## src/rtl/rx_header_decode_if.sv

```systemverilog
// Header-decoder bus: correlator/link-controller inputs and decoded header outputs.
// master = surrounding baseband logic, slave = rx_header_decode.
interface rx_header_decode_if;
  logic       p_1us;
  logic       rx_header_st_p;
  logic       rx_abort;
  logic       rxbit;
  logic       rx_whiten_en;
  logic [6:0] whitening_init;
  logic [7:0] hec_init;
  logic [2:0] regi_mylt_address;

  logic       hdr_busy;
  logic       hdr_valid_p;
  logic [2:0] hdr_lt_addr;
  logic [3:0] hdr_type;
  logic       hdr_flow;
  logic       hdr_arqn;
  logic       hdr_seqn;
  logic       hec_ok;
  logic       lt_addressed;
  logic       rxispoll;
  logic [4:0] fec_corr_cnt;

  modport master (
    output p_1us, rx_header_st_p, rx_abort, rxbit, rx_whiten_en, whitening_init, hec_init,
           regi_mylt_address,
    input  hdr_busy, hdr_valid_p, hdr_lt_addr, hdr_type, hdr_flow, hdr_arqn, hdr_seqn, hec_ok,
           lt_addressed, rxispoll, fec_corr_cnt
  );

  modport slave (
    input  p_1us, rx_header_st_p, rx_abort, rxbit, rx_whiten_en, whitening_init, hec_init,
           regi_mylt_address,
    output hdr_busy, hdr_valid_p, hdr_lt_addr, hdr_type, hdr_flow, hdr_arqn, hdr_seqn, hec_ok,
           lt_addressed, rxispoll, fec_corr_cnt
  );
endinterface

```

## src/rtl/rx_header_decode.sv

```systemverilog
// Serial baseband packet-header receiver: FEC 1/3 majority vote, de-whitening and HEC check,
// presenting the decoded header fields with a one-cycle valid pulse.
module rx_header_decode #(
  parameter int unsigned HDR_BITS = 54,
  parameter logic [7:0]  HEC_POLY = 8'hA7
) (
  input logic               clk_6M,
  input logic               rstz,
  rx_header_decode_if.slave bus
);

  localparam logic [4:0] LastIdx = 5'(HDR_BITS / 3 - 1);
  localparam logic [4:0] NumInfo = 5'd10;

  typedef enum logic [1:0] {StIdle, StCollect, StDone} state_e;

  state_e     state_q, state_d;
  logic       whiten_en_q;
  logic [6:0] wht_q, wht_next;
  logic [7:0] hec_q, hec_next;
  logic [1:0] tri_cnt_q;
  logic [1:0] tri_q;
  logic [4:0] info_idx_q;
  logic       match_q;
  logic [9:0] info_q;
  logic [4:0] fec_cnt_q;

  logic [2:0] lt_q;
  logic [3:0] type_q;
  logic       flow_q, arqn_q, seqn_q;
  logic       hec_ok_q, lt_addr_q, poll_q;

  logic start, strobe, third, last;
  logic maj, disagree, d, hec_fb, hec_bit_ok, hec_ok_d, lt_match_d;

  always_comb begin
    start      = bus.rx_header_st_p & ~bus.rx_abort;
    // A restart or abort wins over a bit strobe in the same cycle.
    strobe     = (state_q == StCollect) & bus.p_1us & ~bus.rx_abort & ~bus.rx_header_st_p;
    third      = strobe & (tri_cnt_q == 2'd2);
    last       = (info_idx_q == LastIdx);
    maj        = (tri_q[1] & tri_q[0]) | (tri_q[1] & bus.rxbit) | (tri_q[0] & bus.rxbit);
    disagree   = ~((tri_q[1] == tri_q[0]) & (tri_q[0] == bus.rxbit));
    d          = maj ^ (wht_q[6] & whiten_en_q);
    hec_fb     = hec_q[7] ^ d;
    hec_next   = {hec_q[6:0], 1'b0} ^ ({8{hec_fb}} & HEC_POLY);
    // Received HEC bit k is compared against hec_q[7-k]; hec_q is frozen after info bit 9.
    hec_bit_ok = (d == hec_q[3'(LastIdx - info_idx_q)]);
    hec_ok_d   = match_q & hec_bit_ok;
    lt_match_d = hec_ok_d & (info_q[2:0] == bus.regi_mylt_address);
    wht_next    = {wht_q[5:0], wht_q[6]};
    wht_next[4] = wht_q[3] ^ wht_q[6];
  end

  always_comb begin
    state_d = state_q;
    unique case (state_q)
      StIdle:    if (start) state_d = StCollect;
      StCollect: if (third && last) state_d = StDone;
      StDone:    state_d = StIdle;
      default:   state_d = StIdle;
    endcase
    if (bus.rx_abort) begin
      state_d = StIdle;
    end else if (bus.rx_header_st_p) begin
      state_d = StCollect;
    end
  end

  always_ff @(posedge clk_6M or negedge rstz) begin
    if (!rstz) begin
      state_q <= StIdle;
    end else begin
      state_q <= state_d;
    end
  end

  always_ff @(posedge clk_6M or negedge rstz) begin
    if (!rstz) begin
      whiten_en_q <= 1'b0;
      wht_q       <= '0;
      hec_q       <= '0;
      tri_cnt_q   <= '0;
      tri_q       <= '0;
      info_idx_q  <= '0;
      match_q     <= 1'b0;
      info_q      <= '0;
      fec_cnt_q   <= '0;
      lt_q        <= '0;
      type_q      <= '0;
      flow_q      <= 1'b0;
      arqn_q      <= 1'b0;
      seqn_q      <= 1'b0;
      hec_ok_q    <= 1'b0;
      lt_addr_q   <= 1'b0;
      poll_q      <= 1'b0;
    end else if (start) begin
      whiten_en_q <= bus.rx_whiten_en;
      wht_q       <= bus.whitening_init;
      hec_q       <= bus.hec_init;
      tri_cnt_q   <= '0;
      tri_q       <= '0;
      info_idx_q  <= '0;
      match_q     <= 1'b1;
      fec_cnt_q   <= '0;
    end else if (strobe) begin
      if (third) begin
        tri_cnt_q  <= '0;
        wht_q      <= wht_next;
        info_idx_q <= info_idx_q + 5'd1;
        if (disagree) fec_cnt_q <= fec_cnt_q + 5'd1;
        if (info_idx_q < NumInfo) begin
          info_q <= {d, info_q[9:1]};
          hec_q  <= hec_next;
        end else if (!hec_bit_ok) begin
          match_q <= 1'b0;
        end
        if (last) begin
          lt_q      <= info_q[2:0];
          type_q    <= info_q[6:3];
          flow_q    <= info_q[7];
          arqn_q    <= info_q[8];
          seqn_q    <= info_q[9];
          hec_ok_q  <= hec_ok_d;
          lt_addr_q <= lt_match_d;
          poll_q    <= lt_match_d & (info_q[6:3] == 4'h1);
        end
      end else begin
        tri_q     <= {tri_q[0], bus.rxbit};
        tri_cnt_q <= tri_cnt_q + 2'd1;
      end
    end
  end

  always_comb begin
    bus.hdr_busy     = (state_q == StCollect);
    bus.hdr_valid_p  = (state_q == StDone);
    bus.hdr_lt_addr  = lt_q;
    bus.hdr_type     = type_q;
    bus.hdr_flow     = flow_q;
    bus.hdr_arqn     = arqn_q;
    bus.hdr_seqn     = seqn_q;
    bus.hec_ok       = hec_ok_q;
    bus.lt_addressed = lt_addr_q;
    bus.rxispoll     = poll_q;
    bus.fec_corr_cnt = fec_cnt_q;
  end

endmodule

```

## src/flat_wrapper.sv

```systemverilog
// flat-port wrapper written by rule: the top's interface ports become plain ports
module rx_header_decode_flat 
#(
  parameter int unsigned HDR_BITS = 54,
  parameter logic [7:0]  HEC_POLY = 8'hA7
)
  (clk_6M, rstz, bus_p_1us, bus_rx_header_st_p, bus_rx_abort, bus_rxbit, bus_rx_whiten_en, bus_whitening_init, bus_hec_init, bus_regi_mylt_address, bus_hdr_busy, bus_hdr_valid_p, bus_hdr_lt_addr, bus_hdr_type, bus_hdr_flow, bus_hdr_arqn, bus_hdr_seqn, bus_hec_ok, bus_lt_addressed, bus_rxispoll, bus_fec_corr_cnt);
  rx_header_decode_if bus_i ();
  input logic clk_6M;
  input logic rstz;
  input wire logic [$bits(bus_i.p_1us)-1:0] bus_p_1us;
  input wire logic [$bits(bus_i.rx_header_st_p)-1:0] bus_rx_header_st_p;
  input wire logic [$bits(bus_i.rx_abort)-1:0] bus_rx_abort;
  input wire logic [$bits(bus_i.rxbit)-1:0] bus_rxbit;
  input wire logic [$bits(bus_i.rx_whiten_en)-1:0] bus_rx_whiten_en;
  input wire logic [$bits(bus_i.whitening_init)-1:0] bus_whitening_init;
  input wire logic [$bits(bus_i.hec_init)-1:0] bus_hec_init;
  input wire logic [$bits(bus_i.regi_mylt_address)-1:0] bus_regi_mylt_address;
  output wire logic [$bits(bus_i.hdr_busy)-1:0] bus_hdr_busy;
  output wire logic [$bits(bus_i.hdr_valid_p)-1:0] bus_hdr_valid_p;
  output wire logic [$bits(bus_i.hdr_lt_addr)-1:0] bus_hdr_lt_addr;
  output wire logic [$bits(bus_i.hdr_type)-1:0] bus_hdr_type;
  output wire logic [$bits(bus_i.hdr_flow)-1:0] bus_hdr_flow;
  output wire logic [$bits(bus_i.hdr_arqn)-1:0] bus_hdr_arqn;
  output wire logic [$bits(bus_i.hdr_seqn)-1:0] bus_hdr_seqn;
  output wire logic [$bits(bus_i.hec_ok)-1:0] bus_hec_ok;
  output wire logic [$bits(bus_i.lt_addressed)-1:0] bus_lt_addressed;
  output wire logic [$bits(bus_i.rxispoll)-1:0] bus_rxispoll;
  output wire logic [$bits(bus_i.fec_corr_cnt)-1:0] bus_fec_corr_cnt;
  assign bus_i.p_1us = bus_p_1us;
  assign bus_i.rx_header_st_p = bus_rx_header_st_p;
  assign bus_i.rx_abort = bus_rx_abort;
  assign bus_i.rxbit = bus_rxbit;
  assign bus_i.rx_whiten_en = bus_rx_whiten_en;
  assign bus_i.whitening_init = bus_whitening_init;
  assign bus_i.hec_init = bus_hec_init;
  assign bus_i.regi_mylt_address = bus_regi_mylt_address;
  assign bus_hdr_busy = bus_i.hdr_busy;
  assign bus_hdr_valid_p = bus_i.hdr_valid_p;
  assign bus_hdr_lt_addr = bus_i.hdr_lt_addr;
  assign bus_hdr_type = bus_i.hdr_type;
  assign bus_hdr_flow = bus_i.hdr_flow;
  assign bus_hdr_arqn = bus_i.hdr_arqn;
  assign bus_hdr_seqn = bus_i.hdr_seqn;
  assign bus_hec_ok = bus_i.hec_ok;
  assign bus_lt_addressed = bus_i.lt_addressed;
  assign bus_rxispoll = bus_i.rxispoll;
  assign bus_fec_corr_cnt = bus_i.fec_corr_cnt;
  rx_header_decode #(.HDR_BITS(HDR_BITS), .HEC_POLY(HEC_POLY)) u_core (.clk_6M(clk_6M), .rstz(rstz), .bus(bus_i));
endmodule
```

## config.mk

```make
export PLATFORM = asap7
export DESIGN_NAME = rx_header_decode_flat
export DESIGN_NICKNAME = d
export VERILOG_FILES = /design/src/rtl/rx_header_decode_if.sv /design/src/rtl/rx_header_decode.sv /design/src/flat_wrapper.sv
export SDC_FILE = /design/constraint.sdc
export NUM_CORES = 1
export LEC_CHECK = 0
export BUFFER_PORTS_ARGS = -buffer_cell BUFx4_ASAP7_75t_R
export CAP_MARGIN = 20
export CORE_MARGIN = 3
export CORE_UTILIZATION = 30
export CORNER = TC
export CTS_CLUSTER_SIZE = 16
export DETAILED_ROUTE_END_ITERATION = 10
export PLACE_DENSITY = 0.57
export SYNTH_ARGS = -nofsm -noshare
export SYNTH_HDL_FRONTEND = slang
export SYNTH_SLANG_ARGS = --single-unit
export TNS_END_PERCENT = 100
```

## constraint.sdc

```tcl
# times in ps, capacitances in fF
create_clock -name clk_6M -period 261 [get_ports clk_6M]
set_input_delay 52.2 -clock clk_6M [delete_from_list [all_inputs] [get_ports clk_6M]]
set_output_delay 52.2 -clock clk_6M [all_outputs]
set_load 2 [all_outputs]
```

======== After elaboration in Yosys (flattened, before gate mapping) ========
Cells that the tools add are included.
cells by class
  multipliers ............................. 0
  reduce and logical (&&, ||, !) cells .... 13
  div/mod/pow operators ................... 0
  multiplexer cells ....................... 32
  equal/unequal tests ..................... 15
  shift operators ......................... 0
  bitwise operators ....................... 22
  order comparisons ....................... 2
  $add $sub $neg .......................... 4
operator list
  operator                                               number
  two-way mux 5 bit                                      7
  two-way mux 8 bit                                      4
  two-way mux 7 bit                                      3
  two-way mux 2 bit                                      10
  AND 1 bit                                              13
  AND reduction 4 bit                                    3
  adder 5 x 1 -> 5 bit, second input constant            2
  inequality test 2 x 1 -> 1 bit, second input constant  4
  inequality test 4 x 3 -> 1 bit, second input constant  2
  bitwise XOR 8 bit                                      1
  two-way mux 1 bit                                      6
  AND reduction 2 bit                                    3
  AND reduction 3 bit                                    2
  nonzero test 2 bit                                     3
  == test 5 bit, second input constant                   1
  < comparator 5 x 4 -> 1 bit, second input constant     1
  == test 2 bit, second input constant                   2
  == test 4 x 1 -> 1 bit, second input constant          1
  < comparator 3 x 4 -> 1 bit, second input constant     1
  case mux 2 bit (2 select lines)                        1
  binary-select mux 1 bit (select 3 bit)                 1
  == test 1 bit                                          3
  == test 3 bit                                          1
  inverter 1 bit                                         3
  7 further kinds                                        10
word-level totals
  logic and storage cells ................. 106
  RAM bits ................................ 0
  ROM bits ................................ 0
  bits in latches ......................... 0
  output and inout bits ................... 20
  memories kept ........................... 0
  bits in registers ....................... 56

======== Depth between registers and ports, before layout ========
Gate-level depths: netlist (run 1).
  depth in word-level cells ............... 10
  depth in mapped cells ................... 8
  mapped depth without buffers ............ 6

======== Worst setup path before layout (run 1) ========
Ideal clock, no wire load.
  path type ............................... input-to-reg
  start ................................... input bus_rx_header_st_p
  end ..................................... register u_core.info_idx_q[4]
  cell stages on the path ................. 7
  data arrival time ....................... 271.6 ps
  setup time .............................. 20.6 ps
  path slack .............................. -31.3 ps
  path through ............................ BUFx6f -> OR5x1 -> OR3x1 -> BUFx6f -> OR4x1 -> XNOR2x1 -> NOR2x2
on the way
  longest elaborated chain between the ends .. 5
  elaborated cells on any way between the ends .. 8
RTL lines
  item                                  line                     source
  start: declaration                    flat_wrapper.sv:12       input wire logic [$bits(bus_i.rx_header_st_p)-1:0] bus_rx_header_st_p;
  inverter 1 bit                        rx_header_decode.sv:39   strobe = (state_q == StCollect) & bus.p_1us & ~bus.rx_abort & ~bus.rx_header_st_p;
  AND 1 bit                             rx_header_decode.sv:39
  AND 1 bit                             rx_header_decode.sv:40   third = strobe & (tri_cnt_q == 2'd2);
  nonzero test 2 bit (no source line)   -
  AND reduction 2 bit (no source line)  -
  end signal: assignment                rx_header_decode.sv:110  info_idx_q <= info_idx_q + 5'd1;
  end: declaration                      rx_header_decode.sv:23   logic [4:0] info_idx_q;
Parallel ways exist; a longest one is shown, timed or not.
A chain may end at the register's enable or synchronous reset.

======== Worst setup path in the final report (run 1) ========
  start ................................... register u_core.state_q[0]
  end ..................................... register u_core.info_idx_q[4]
on the way
  longest elaborated chain between the ends .. 7
  elaborated cells on any way between the ends .. 8
RTL lines
  item                                    line                    source
  start: declaration                      rx_header_decode.sv:17  state_e state_q, state_d;
  start signal: assignment                rx_header_decode.sv:72  state_q <= StIdle;
  start signal: assignment                rx_header_decode.sv:74  state_q <= state_d;
  == test 2 x 1 -> 1 bit *                rx_header_decode.sv:39
  AND 1 bit * (3 in a row)                rx_header_decode.sv:39
  AND 1 bit                               rx_header_decode.sv:40
  nonzero test 2 bit (no source line)     -
  AND reduction 2 bit (no source line) *  -
Every way passes the cells marked *; elsewhere a longest branch is shown, timed or not.

==> results of run 1 <==
==> state kept, by name, indices dropped and copies added, names as in the netlist, 2 cells and up <==
signal / cells
u_core.tri_q: 2
u_core.wht_q: 7
u_core.info_idx_q: 5
u_core.bus.fec_corr_cnt: 5
u_core.bus.hdr_lt_addr: 3
u_core.info_q: 10
u_core.hec_q: 8
u_core.tri_cnt_q: 2
u_core.bus.hdr_type: 4
u_core.state_q: 2
==> report_power, final <==
part / leakage [uW] / switching (uW) / internal (uW) / total (uW)
Combinational: 0.0372 / 45.6 / 54.1 / 99.7
Sequential: 0.00918 / 9.70 / 192 / 202
Clock: 0.00105 / 79.6 / 56.4 / 136
Total: 0.0474 / 135 / 303 / 438
==> stage by stage <==
stage / TNS, ps / std cells / area, um^2 / util (%) / hold slack [ps]
2_1_floorplan: -125 / 343 / 45.9 / - / 31.0
3_3_place_gp: -986 / 489 / 54.1 / 39.2 / 60.0
3_5_place_dp: -1056 / 489 / 54.1 / 39.2 / 61.4
4_1_cts: -83.7 / 501 / 55.4 / 40.2 / 15.2
5_1_grt: -236 / 505 / 56.5 / 41.0 / 12.5
6_report: -71.0 / 505 / 56.5 / 41.0 / 11.5
==> kinds of logic after synthesis <==
group	count (synthesis)
compound gates	67
fa+ha+maj	1
xor+xnor	14
buf+inv	56
other cells	1
simple gates	93
flops	56
==> final cells by class <==
type	count	share of cell area, %
tap	86	4.44
sequential	56	37.6
inverter	43	3.33
clock inverter	1	0.129
timing repair buffer	80	14.8
multi-input combinational	176	34.0
tie	56	4.34
clock buffer	7	1.39
==> layer usage <==
| layer | up-vias | GRT usage (%) | wire length (um) |
|---|---|---|---|
| M1 | 1160 | - | - |
| M2 | 1750 | 7.43 | 350 |
| M3 | 130 | 6.52 | 435 |
| M4 | 31 | 2.14 | 116 |
| M5 | 0 | 0.993 | 34 |
| M6 | 0 | 0 | 0 |
| M7 | - | 0 | 0 |
==> placed cells by master (no fill, tap or decap), types with 2 or more instances in the layout <==
master       instances
OR3x1                8
AO32x1               6
XOR2x2               4
NOR2x2               5
AND4x1               3
TIEHIx1             56
OAI21x1              4
DFFASRHQNx1         56
OR4x1                3
AOI21x1              9
NAND2x1             21
XNOR2x1              2
AND2x2              10
BUFx4               49
NOR2x1              10
OR2x2                2
AO21x1              16
AND3x1              18
XNOR2x2              8
BUFx6f              12
OA21x2              17
OA211x2              3
BUFx3               24
NAND2x2              2
INVx1               43
AO221x1              9
AND2x4               7
==> what timing repair did <==
| item | in CTS | in global routing |
|---|---|---|
| setup buffers | 2 | 3 |
| cloned | 2 | 1 |
| setup endpoints to repair | 40 | 46 |
| pin swaps | 8 | 19 |
| hold endpoints to repair | 0 | 0 |
| gates resized for setup | 7 | 16 |
==> worst paths after layout <==
path	to	slack, ps
setup / recovery	u_core.info_idx_q[4]	-10
hold / removal	u_core.bus.hdr_arqn	11
setup reg to reg	u_core.info_idx_q[4]	-10
hold reg to reg	u_core.wht_q[4]	60
max in group asynchronous	u_core.tri_q[1]	207
min in group clk_6M	u_core.whiten_en_q	17
==> run summary, run 1 <==
Worst path depth -> 5
Critical Path Max Stage Delay -> 66 ps
vias after detailed routing -> 3071
Die Area -> 322 um^2
CP Cell Sequence -> OR5x1, OR3x2, OR4x1, XNOR2x1, NOR2x2
wire per inst -> 1.86 um
actual slew at the worst max-slew pin -> 147 ps
Reg area -> 21.2 um^2
post-synthesis xor/xnor area fraction -> 5.31%
failing checks -> negative setup slack
worst reg2reg path depth -> 5
Syn-to-layout area delta -> 31.9%
vias per cell -> 6.08
CTS root buf -> BUFx4
synthesized netlist cell count -> 288
count leader, synth -> DFFASRHQNx1
f_max -> 3690 MHz
P_leak -> 0.0474 uW
CP startpoint kind -> flip-flop
Distinct cells, synth -> 32
Hold Path Class -> primary input to async pin
multi-input logic area -> 19.2 um^2
Slowest-stage cell, CP -> DFFASRHQNx1
Worst EP required -> 308 ps
compound-cell area share of the yosys netlist -> 17.4%
Num CTS Buffers -> 5
Placer Congestion -> 0.531
worst ir drop on vdd -> 2.55 mV
Seq cells post-synth -> 56
diode count -> 0
largest family of logic cells by synthesized area -> simple AND/OR/NAND/NOR gates
Worst Setup SP -> u_core.state_q[0]
initial detailed-routing violation count -> 104
max-cap check violation count -> 0
register clock-pin slew on the reported worst setup and hold paths -> 31 ps
hold buffer count at cts -> 0
crit path buf inv count -> 0
DR pass1 iterations -> 4
Final Max Tran Viols -> 0
Final Skew -> 4.55 ps
worst-skew pair later-pin latency -> 60 ps
adder-cell share of the synthesized area -> 0.307%
Power Dens Cells -> 7750 nW/um^2
global route overflow -> 0
input/output buffers -> 44
CP top delay family -> simple AND/OR/NAND/NOR gates
Post-synth top cells -> DFFASRHQNx1 (56), INVx1 (43), NAND2x1 (23)
final hold viol count -> 0
Cell Area, Synth -> 42.8 um^2
Async S/R FF share, synth -> 100%
Crit path arrival time -> 318 ps
final WL -> 937 um
floorplan row count -> 43
number of nets with antenna violations after routing -> 0
maximum fanout along the worst path -> 4
Final Setup Violations -> 14
mean area per synthesized cell -> 0.149 um^2
DIE HEIGHT -> 17.9 um
io pins -> 45
warnings from Yosys -> 1
Crit. End Element -> flip-flop
core region area -> 138 um^2
unrepaired setup endpoints after global routing -> true
fin worst setup slack -> -9.79 ps
pre-CTS worst setup slack -> -31.7 ps
fin crit period -> 271 ps
Fill cells -> 687
DP HPWL -> 693 um
Rel. slew slack -> 54.1%
CTS tree -> done
Clock Path Buffers -> 2
simple-gate area share of the yosys netlist -> 19.9%
largest net degree at the start of global routing -> 57
cell taking the most area after synthesis -> DFFASRHQNx1
total global-route track usage -> 3.49%
status -> complete, but fails checks
TritonCTS Sinks -> 56
FF-to-FF Start -> u_core.state_q[0]
share of cells above drive strength 1 -> 36.0%
period utilization -> 104%
vias in the first global route -> 2829
final net count -> 443
total power -> 438 uW
global-route wire length before repair -> 1.46 mm
Synth Flop Type -> DFFASRHQNx1
H-tree Lvls -> 2
Initial Utilization -> 31.0%
Synth area leaders -> DFFASRHQNx1 (50%), NAND2x1 (4.7%), INVx1 (4.4%)
DRC Markers -> 0
Die Width -> 17.9 um
share of the synthesized area in the top cell type -> 49.6%
Worst Setup Path Type -> flip-flop to flip-flop
sequential area share after synthesis -> 49.6%
Power figures use the tool's default switching activity.
==> run 2: changes to the inputs <==
Settings changed: BUFFER_PORTS_ARGS -buffer_cell BUFx4_ASAP7_75t_R to -buffer_cell BUFx2_ASAP7_75t_R.
==> run 2 against run 1 <==
  * Clock skew is 0.47 ps lower
  * Count of clock-buffer cells in the layout rose by 1
  * Clock power increased by 17%
  * Routed wire length down 3.3%
  * Core utilization decreased by 1.1 points
  * Global-route usage hardly changed
  * Final cell count shrank 0.59%
  * The run still ends with negative setup slack unresolved
  * Critical path type unchanged
  * Highest routed layer unchanged
  * Die area stayed put
==> run summary, run 2 (synthesized netlist as in run 1, its figures left out) <==
core region area -> 138 um^2 (unchanged)
Die Area -> 322 um^2 (unchanged)
fin worst setup slack -> -5.49 ps (was -9.79 ps)
Placer Congestion -> 0.523 (was 0.531)
Hold Path Class -> primary input to async pin (unchanged)
failing checks -> negative setup slack (unchanged)
vias per cell -> 5.87 (was 6.08)
Comb pwr share -> 20.8% (was 22.8%)
floorplan row count -> 43 (unchanged)
final net count -> 440 (was 443)
DRC Markers -> 0 (unchanged)
Final Setup Violations -> 13 (was 14)
worst reg2reg path depth -> 6 (was 5)
Largest register FFs -> 10 (unchanged)
unrepaired setup endpoints after global routing -> true (unchanged)
worst ir drop on vdd -> 2.48 mV (was 2.55 mV)
Die Width -> 17.9 um (unchanged)
CP top delay family -> simple AND/OR/NAND/NOR gates (unchanged)
f_max -> 3750 MHz (was 3690 MHz)
DIE HEIGHT -> 17.9 um (unchanged)
largest net degree at the start of global routing -> 57 (unchanged)
Initial Utilization -> 31.0% (unchanged)
CP startpoint kind -> flip-flop (unchanged)
Clock Path Buffers -> 2 (unchanged)
CTS root buf -> BUFx4 (unchanged)
CP Cell Sequence -> INVx1, OR5x1, OR3x2, OR4x1, XNOR2x1, NOR2x2 (was OR5x1, OR3x2, OR4x1, XNOR2x1, NOR2x2)
register clock-pin slew on the reported worst setup and hold paths -> 31 ps (about the same)
Final Skew -> 4.09 ps (was 4.55 ps)
input/output buffers -> 44 (unchanged)
Reg power frac -> 44.3% (was 46.1%)
Crit path arrival time -> 310 ps (was 318 ps)
global route overflow -> 0 (unchanged)
Power Dens Cells -> 8300 nW/um^2 (was 7750 nW/um^2)
actual slew at the worst max-slew pin -> 109 ps (was 147 ps)
Switching Share -> 29.5% (was 30.8%)
Non-Filler Instances -> 502 (was 505)
wire per inst -> 1.80 um (was 1.86 um)
Crit. End Element -> flip-flop (unchanged)
max-cap check violation count -> 0 (unchanged)
share of cells above drive strength 1 -> 35.6% (was 36.0%)
Worst Setup Path Type -> flip-flop to flip-flop (unchanged)
Critical Path Max Stage Delay -> 59 ps (was 66 ps)
total power -> 456 uW (was 438 uW)
Worst EP required -> 304 ps (was 308 ps)
final hold viol count -> 0 (unchanged)
CTS tree -> done (unchanged)
global-route wire length before repair -> 1.45 mm (was 1.46 mm)
number of nets with antenna violations after routing -> 0 (unchanged)
Syn-to-layout area delta -> 28.3% (was 31.9%)
P_int -> 321 uW (was 303 uW)
fin crit period -> 266 ps (was 271 ps)
diode count -> 0 (unchanged)
commonest cells after routing, fill and taps aside -> DFFASRHQNx1 (56), TIEHIx1 (56), BUFx2 (44) (was DFFASRHQNx1 (56), TIEHIx1 (56), BUFx4 (49))
P_leak -> 0.0434 uW (was 0.0474 uW)
initial detailed-routing violation count -> 72 (was 104)
vias after detailed routing -> 2949 (was 3071)
DR pass1 iterations -> 4 (unchanged)
Clk pwr share -> 34.9% (was 31.1%)
crit path buf inv count -> 1 (was 0)
worst-skew pair later-pin latency -> 60 ps (about the same)
vias in the first global route -> 2827 (was 2829)
period utilization -> 102% (was 104%)
Worst path depth -> 6 (was 5)
status -> complete, but fails checks (unchanged)
final WL -> 906 um (was 937 um)
io pins -> 45 (unchanged)
total global-route track usage -> 3.48% (was 3.49%)
Slowest-stage cell, CP -> DFFASRHQNx1 (unchanged)
TritonCTS Sinks -> 56 (unchanged)
H-tree Lvls -> 2 (unchanged)
maximum fanout along the worst path -> 5 (was 4)
DP HPWL -> 692 um (was 693 um)
Rel. slew slack -> 65.8% (was 54.1%)
NetSw -> 135 uW (about the same)
placed cell count -> 491 (was 489)
Num CTS Buffers -> 5 (unchanged)
Regs by FF count -> u_core.info_q (10), u_core.hec_q (8), u_core.wht_q (7) (unchanged)
most flop-heavy register -> u_core.info_q (unchanged)
Final Util -> 39.8% (was 41.0%)
Final Max Tran Viols -> 0 (unchanged)
[run 2: path summary, 6_finish.rpt]
| check | startpoint | to | slack [ps] |
|---|---|---|---|
| max in group asynchronous | rstz | u_core.tri_cnt_q[0] | 218 |
| worst max register to register | u_core.state_q[1] | u_core.info_idx_q[4] | -5 |
| worst min register to register | u_core.wht_q[4] | u_core.wht_q[4] | 59 |
| worst max-delay path | u_core.state_q[1] | u_core.info_idx_q[4] | -5 |
| min in group clk_6M | bus_whitening_init[3] | u_core.wht_q[3] | 7 |
| worst min-delay path | rstz | u_core.bus.hdr_flow | 5 |
[run 2: final cells by class]
| class | instances | area (um^2) |
|---|---|---|
| tie cells | 56 | 2.45 |
| flip-flops and latches | 56 | 21.2 |
| well taps | 86 | 2.51 |
| multi-input cells | 175 | 19.0 |
| fillers | 688 | 83.0 |
| repair buffers | 78 | 6.79 |
| inverters | 43 | 1.88 |
| clock buffers | 8 | 1.09 |
[run 2: worst register-to-register path: stages (launching register included)]
cell and delay [ps]:
DFFASRHQNx1 59, INVx1 12, OR5x1 46, OR3x2 47, OR4x1 45, XNOR2x1 29
NOR2x2 11
[run 2: what timing repair did]
action	in CTS	in global routing
hold buffers	0	0
setup buffers	1	1
resized for setup	6	6
endpoints found under the setup margin	32	40
pin swaps	11	4
gates cloned	1	0
[run 2: layer usage]
metal,global-route usage [%],routed length [um],up-vias
M1,-,-,1151
M2,7.48,359,1637
M3,6.64,423,132
M4,1.91,96,29
M5,0.993,27,0
M6,0,0,0
M7,0,0,-
[run 2: power by group through the flow]
stage | Sequential [uW] | Clock (uW) | Combinational (uW)
after detailed placement | 208 | 0 | 94.9
after floorplan | 207 | 0 | 68.7
after CTS | 202 | 162 | 95.6
after global routing | 203 | 170 | 101
final | 202 | 159 | 94.9
after global placement | 208 | 0 | 94.3
[run 2: metrics by stage]
step / instance area (um^2) / setup WS, ps / TNS [ps] / hold slack [ps]
after floorplan: 45.9 / -25.7 / -125 / 31.0
after global placement: 53.1 / -25.5 / -708 / 60.6
after detailed placement: 53.1 / -30.0 / -820 / 61.1
after CTS: 54.6 / -7.19 / -22.6 / 6.80
after global routing: 54.9 / -13.1 / -282 / 3.08
final: 54.9 / -5.49 / -18.9 / 4.76
==> run 3: changes to the inputs <==
Settings changed: SKIP_LAST_GASP from default to 1.
==> run 3 against run 2 <==
  * The run still ends with negative setup slack unresolved
  * Core utilization is 0.21 points higher
  * Hold slack worse by 0.83 ps
  * Flip-flop and latch count unchanged
  * Sequential share of layout area is 0.20 points lower
  * Non-clock buffer count increased by 1
==> run summary, run 3 (synthesized netlist as in run 1, its figures left out) <==
Hold Path Class -> primary input to async pin (unchanged)
Hold WS -> 3.93 ps (was 4.76 ps)
placed cell count -> 491 (unchanged)
crit path buf inv count -> 1 (unchanged)
unrepaired setup endpoints after global routing -> true (unchanged)
Crit path arrival time -> 310 ps (about the same)
total power -> 456 uW (about the same)
fin crit period -> 267 ps (was 266 ps)
Initial Utilization -> 31.0% (unchanged)
Critical Path Max Stage Delay -> 59 ps (about the same)
M2 Routed Length -> 365 um (was 359 um)
global route overflow -> 0 (unchanged)
core region area -> 138 um^2 (unchanged)
register clock-pin slew on the reported worst setup and hold paths -> 30 ps (was 31 ps)
largest net degree at the start of global routing -> 57 (unchanged)
Rel. slew slack -> 64.3% (was 65.8%)
Final Setup Violations -> 5 (was 13)
P_int -> 321 uW (about the same)
CTS tree -> done (unchanged)
commonest cells after routing, fill and taps aside -> DFFASRHQNx1 (56), TIEHIx1 (56), BUFx2 (44) (unchanged)
vias per cell -> 5.99 (was 5.87)
NetSw -> 134 uW (was 135 uW)
maximum fanout along the worst path -> 5 (unchanged)
Regs by FF count -> u_core.info_q (10), u_core.hec_q (8), u_core.wht_q (7) (unchanged)
Die Width -> 17.9 um (unchanged)
final WL -> 930 um (was 906 um)
DRC Markers -> 0 (unchanged)
DP HPWL -> 692 um (unchanged)
Slowest-stage cell, CP -> DFFASRHQNx1 (unchanged)
global-route wire length before repair -> 1.45 mm (unchanged)
Die Area -> 322 um^2 (unchanged)
worst-skew pair later-pin latency -> 60 ps (about the same)
status -> complete, but fails checks (unchanged)
Worst Setup Path Type -> flip-flop to flip-flop (unchanged)
H-tree Lvls -> 2 (unchanged)
M3 wire length -> 437 um (was 423 um)
f_max -> 3750 MHz (about the same)
Clock Path Buffers -> 2 (unchanged)
DR pass1 iterations -> 4 (unchanged)
Final Max Tran Viols -> 0 (unchanged)
Non-Filler Instances -> 504 (was 502)
initial detailed-routing violation count -> 55 (was 72)
period utilization -> 102% (about the same)
number of nets with antenna violations after routing -> 0 (unchanged)
io pins -> 45 (unchanged)
vias in the first global route -> 2825 (was 2827)
CP top delay family -> simple AND/OR/NAND/NOR gates (unchanged)
total global-route track usage -> 3.48% (unchanged)
floorplan row count -> 43 (unchanged)
diode count -> 0 (unchanged)
routed length on M4 -> 99 um (was 96 um)
Comb pwr share -> 20.7% (was 20.8%)
Syn-to-layout area delta -> 29.0% (was 28.3%)
fin worst setup slack -> -5.87 ps (was -5.49 ps)
P_leak -> 0.0442 uW (was 0.0434 uW)
wire per inst -> 1.85 um (was 1.80 um)
most flop-heavy register -> u_core.info_q (unchanged)
DIE HEIGHT -> 17.9 um (unchanged)
CP startpoint kind -> flip-flop (unchanged)
final hold viol count -> 0 (unchanged)
Worst EP required -> 304 ps (about the same)
Switching Share -> 29.5% (about the same)
input/output buffers -> 44 (unchanged)
TritonCTS Sinks -> 56 (unchanged)
worst ir drop on vdd -> 2.48 mV (about the same)
Crit. End Element -> flip-flop (unchanged)
CTS root buf -> BUFx4 (unchanged)
Clk pwr share -> 35.0% (was 34.9%)
Post-Layout Inst Area -> 55.2 um^2 (was 54.9 um^2)
Num CTS Buffers -> 5 (unchanged)
Final Skew -> 4.00 ps (was 4.09 ps)
vias after detailed routing -> 3021 (was 2949)
max-cap check violation count -> 0 (unchanged)
Largest register FFs -> 10 (unchanged)
Placer Congestion -> 0.523 (unchanged)
Power Dens Cells -> 8250 nW/um^2 (was 8300 nW/um^2)
hold buffer count at cts -> 0 (unchanged)
failing checks -> negative setup slack (unchanged)
Reg power frac -> 44.3% (about the same)
CP Cell Sequence -> INVx1, OR5x1, OR3x2, OR4x1, XNOR2x1, NOR2x2 (unchanged)
actual slew at the worst max-slew pin -> 114 ps (was 109 ps)
Fill cells -> 686 (was 688)
placed inst area -> 53.1 um^2 (unchanged)
final net count -> 442 (was 440)
share of cells above drive strength 1 -> 35.6% (about the same)
[run 3: cell count changes in the layout (fill, tap and decap cells not counted)]
cell / change
AND2x4: -1
AND2x2: +1
NOR2x1: +1
BUFx6f: +1
BUFx3: -1
OR2x2: -1
BUFx4f: +1
OR2x6: +1
[run 3: timing repair]
item / CTS / global route
pin swaps: 4 / 8
gates cloned: 1 / 1
setup endpoints to repair: 32 / 40
gates resized for setup: 5 / 10
setup buffers: 1 / 2
[run 3: path summary, 6_finish.rpt]
kind                                       start                    to  slack (ps)  cells after the start
setup reg to reg               u_core.state_q[1]  u_core.info_idx_q[4]          -6                      6
min in group clk_6M        bus_whitening_init[3]       u_core.wht_q[3]           7                      2
max in group asynchronous                   rstz   u_core.tri_cnt_q[0]         216                      2
hold / removal                              rstz   u_core.bus.hdr_flow           4                      2
setup / recovery               u_core.state_q[1]  u_core.info_idx_q[4]          -6                      6
hold reg to reg                  u_core.wht_q[4]       u_core.wht_q[4]          59                      1
[run 3: worst register-to-register path, stage delays in order (launching register included)]
cell	delay [ps]
DFFASRHQNx1	59
INVx1	12
OR5x1	46
OR3x2	48
OR4x1	45
XNOR2x1	29
NOR2x2	11
[run 3: per-stage QoR]
stage	setup slack, ps	utilization (%)	setup TNS [ps]
2_1_floorplan	-25.7	-	-125
3_3_place_gp	-25.5	38.5	-708
3_5_place_dp	-30.0	38.5	-820
4_1_cts	-7.19	39.5	-57.2
5_1_grt	-13.1	40.0	-138
6_report	-5.87	40.0	-12.1
[run 3: per-layer routing]
| layer | share of wire [%] | global-route usage (%) |
|---|---|---|
| M3 | 47 | 6.64 |
| M7 | 0 | 0 |
| M4 | 11 | 1.91 |
| M2 | 39 | 7.48 |
| M5 | 2.9 | 0.993 |
| M6 | 0 | 0 |
[run 3: power by group through the flow]
stage	logic, uW	registers [uW]	clock network [uW]
2_1_floorplan	68.7	207	0
3_3_place_gp	94.3	208	0
3_5_place_dp	94.9	208	0
4_1_cts	95.4	202	162
5_1_grt	101	203	170
6_report	94.5	202	160
[run 3: layout make-up]
cell class | instances | area, um^2 | share of cell area [%]
inverters | 43 | 1.88 | 3.41
repair buffers | 79 | 6.97 | 12.6
multi-input cells | 176 | 19.1 | 34.6
well taps | 86 | 2.51 | 4.54
tie cells | 56 | 2.45 | 4.44
flip-flops and latches | 56 | 21.2 | 38.4
clock buffers | 8 | 1.09 | 1.98
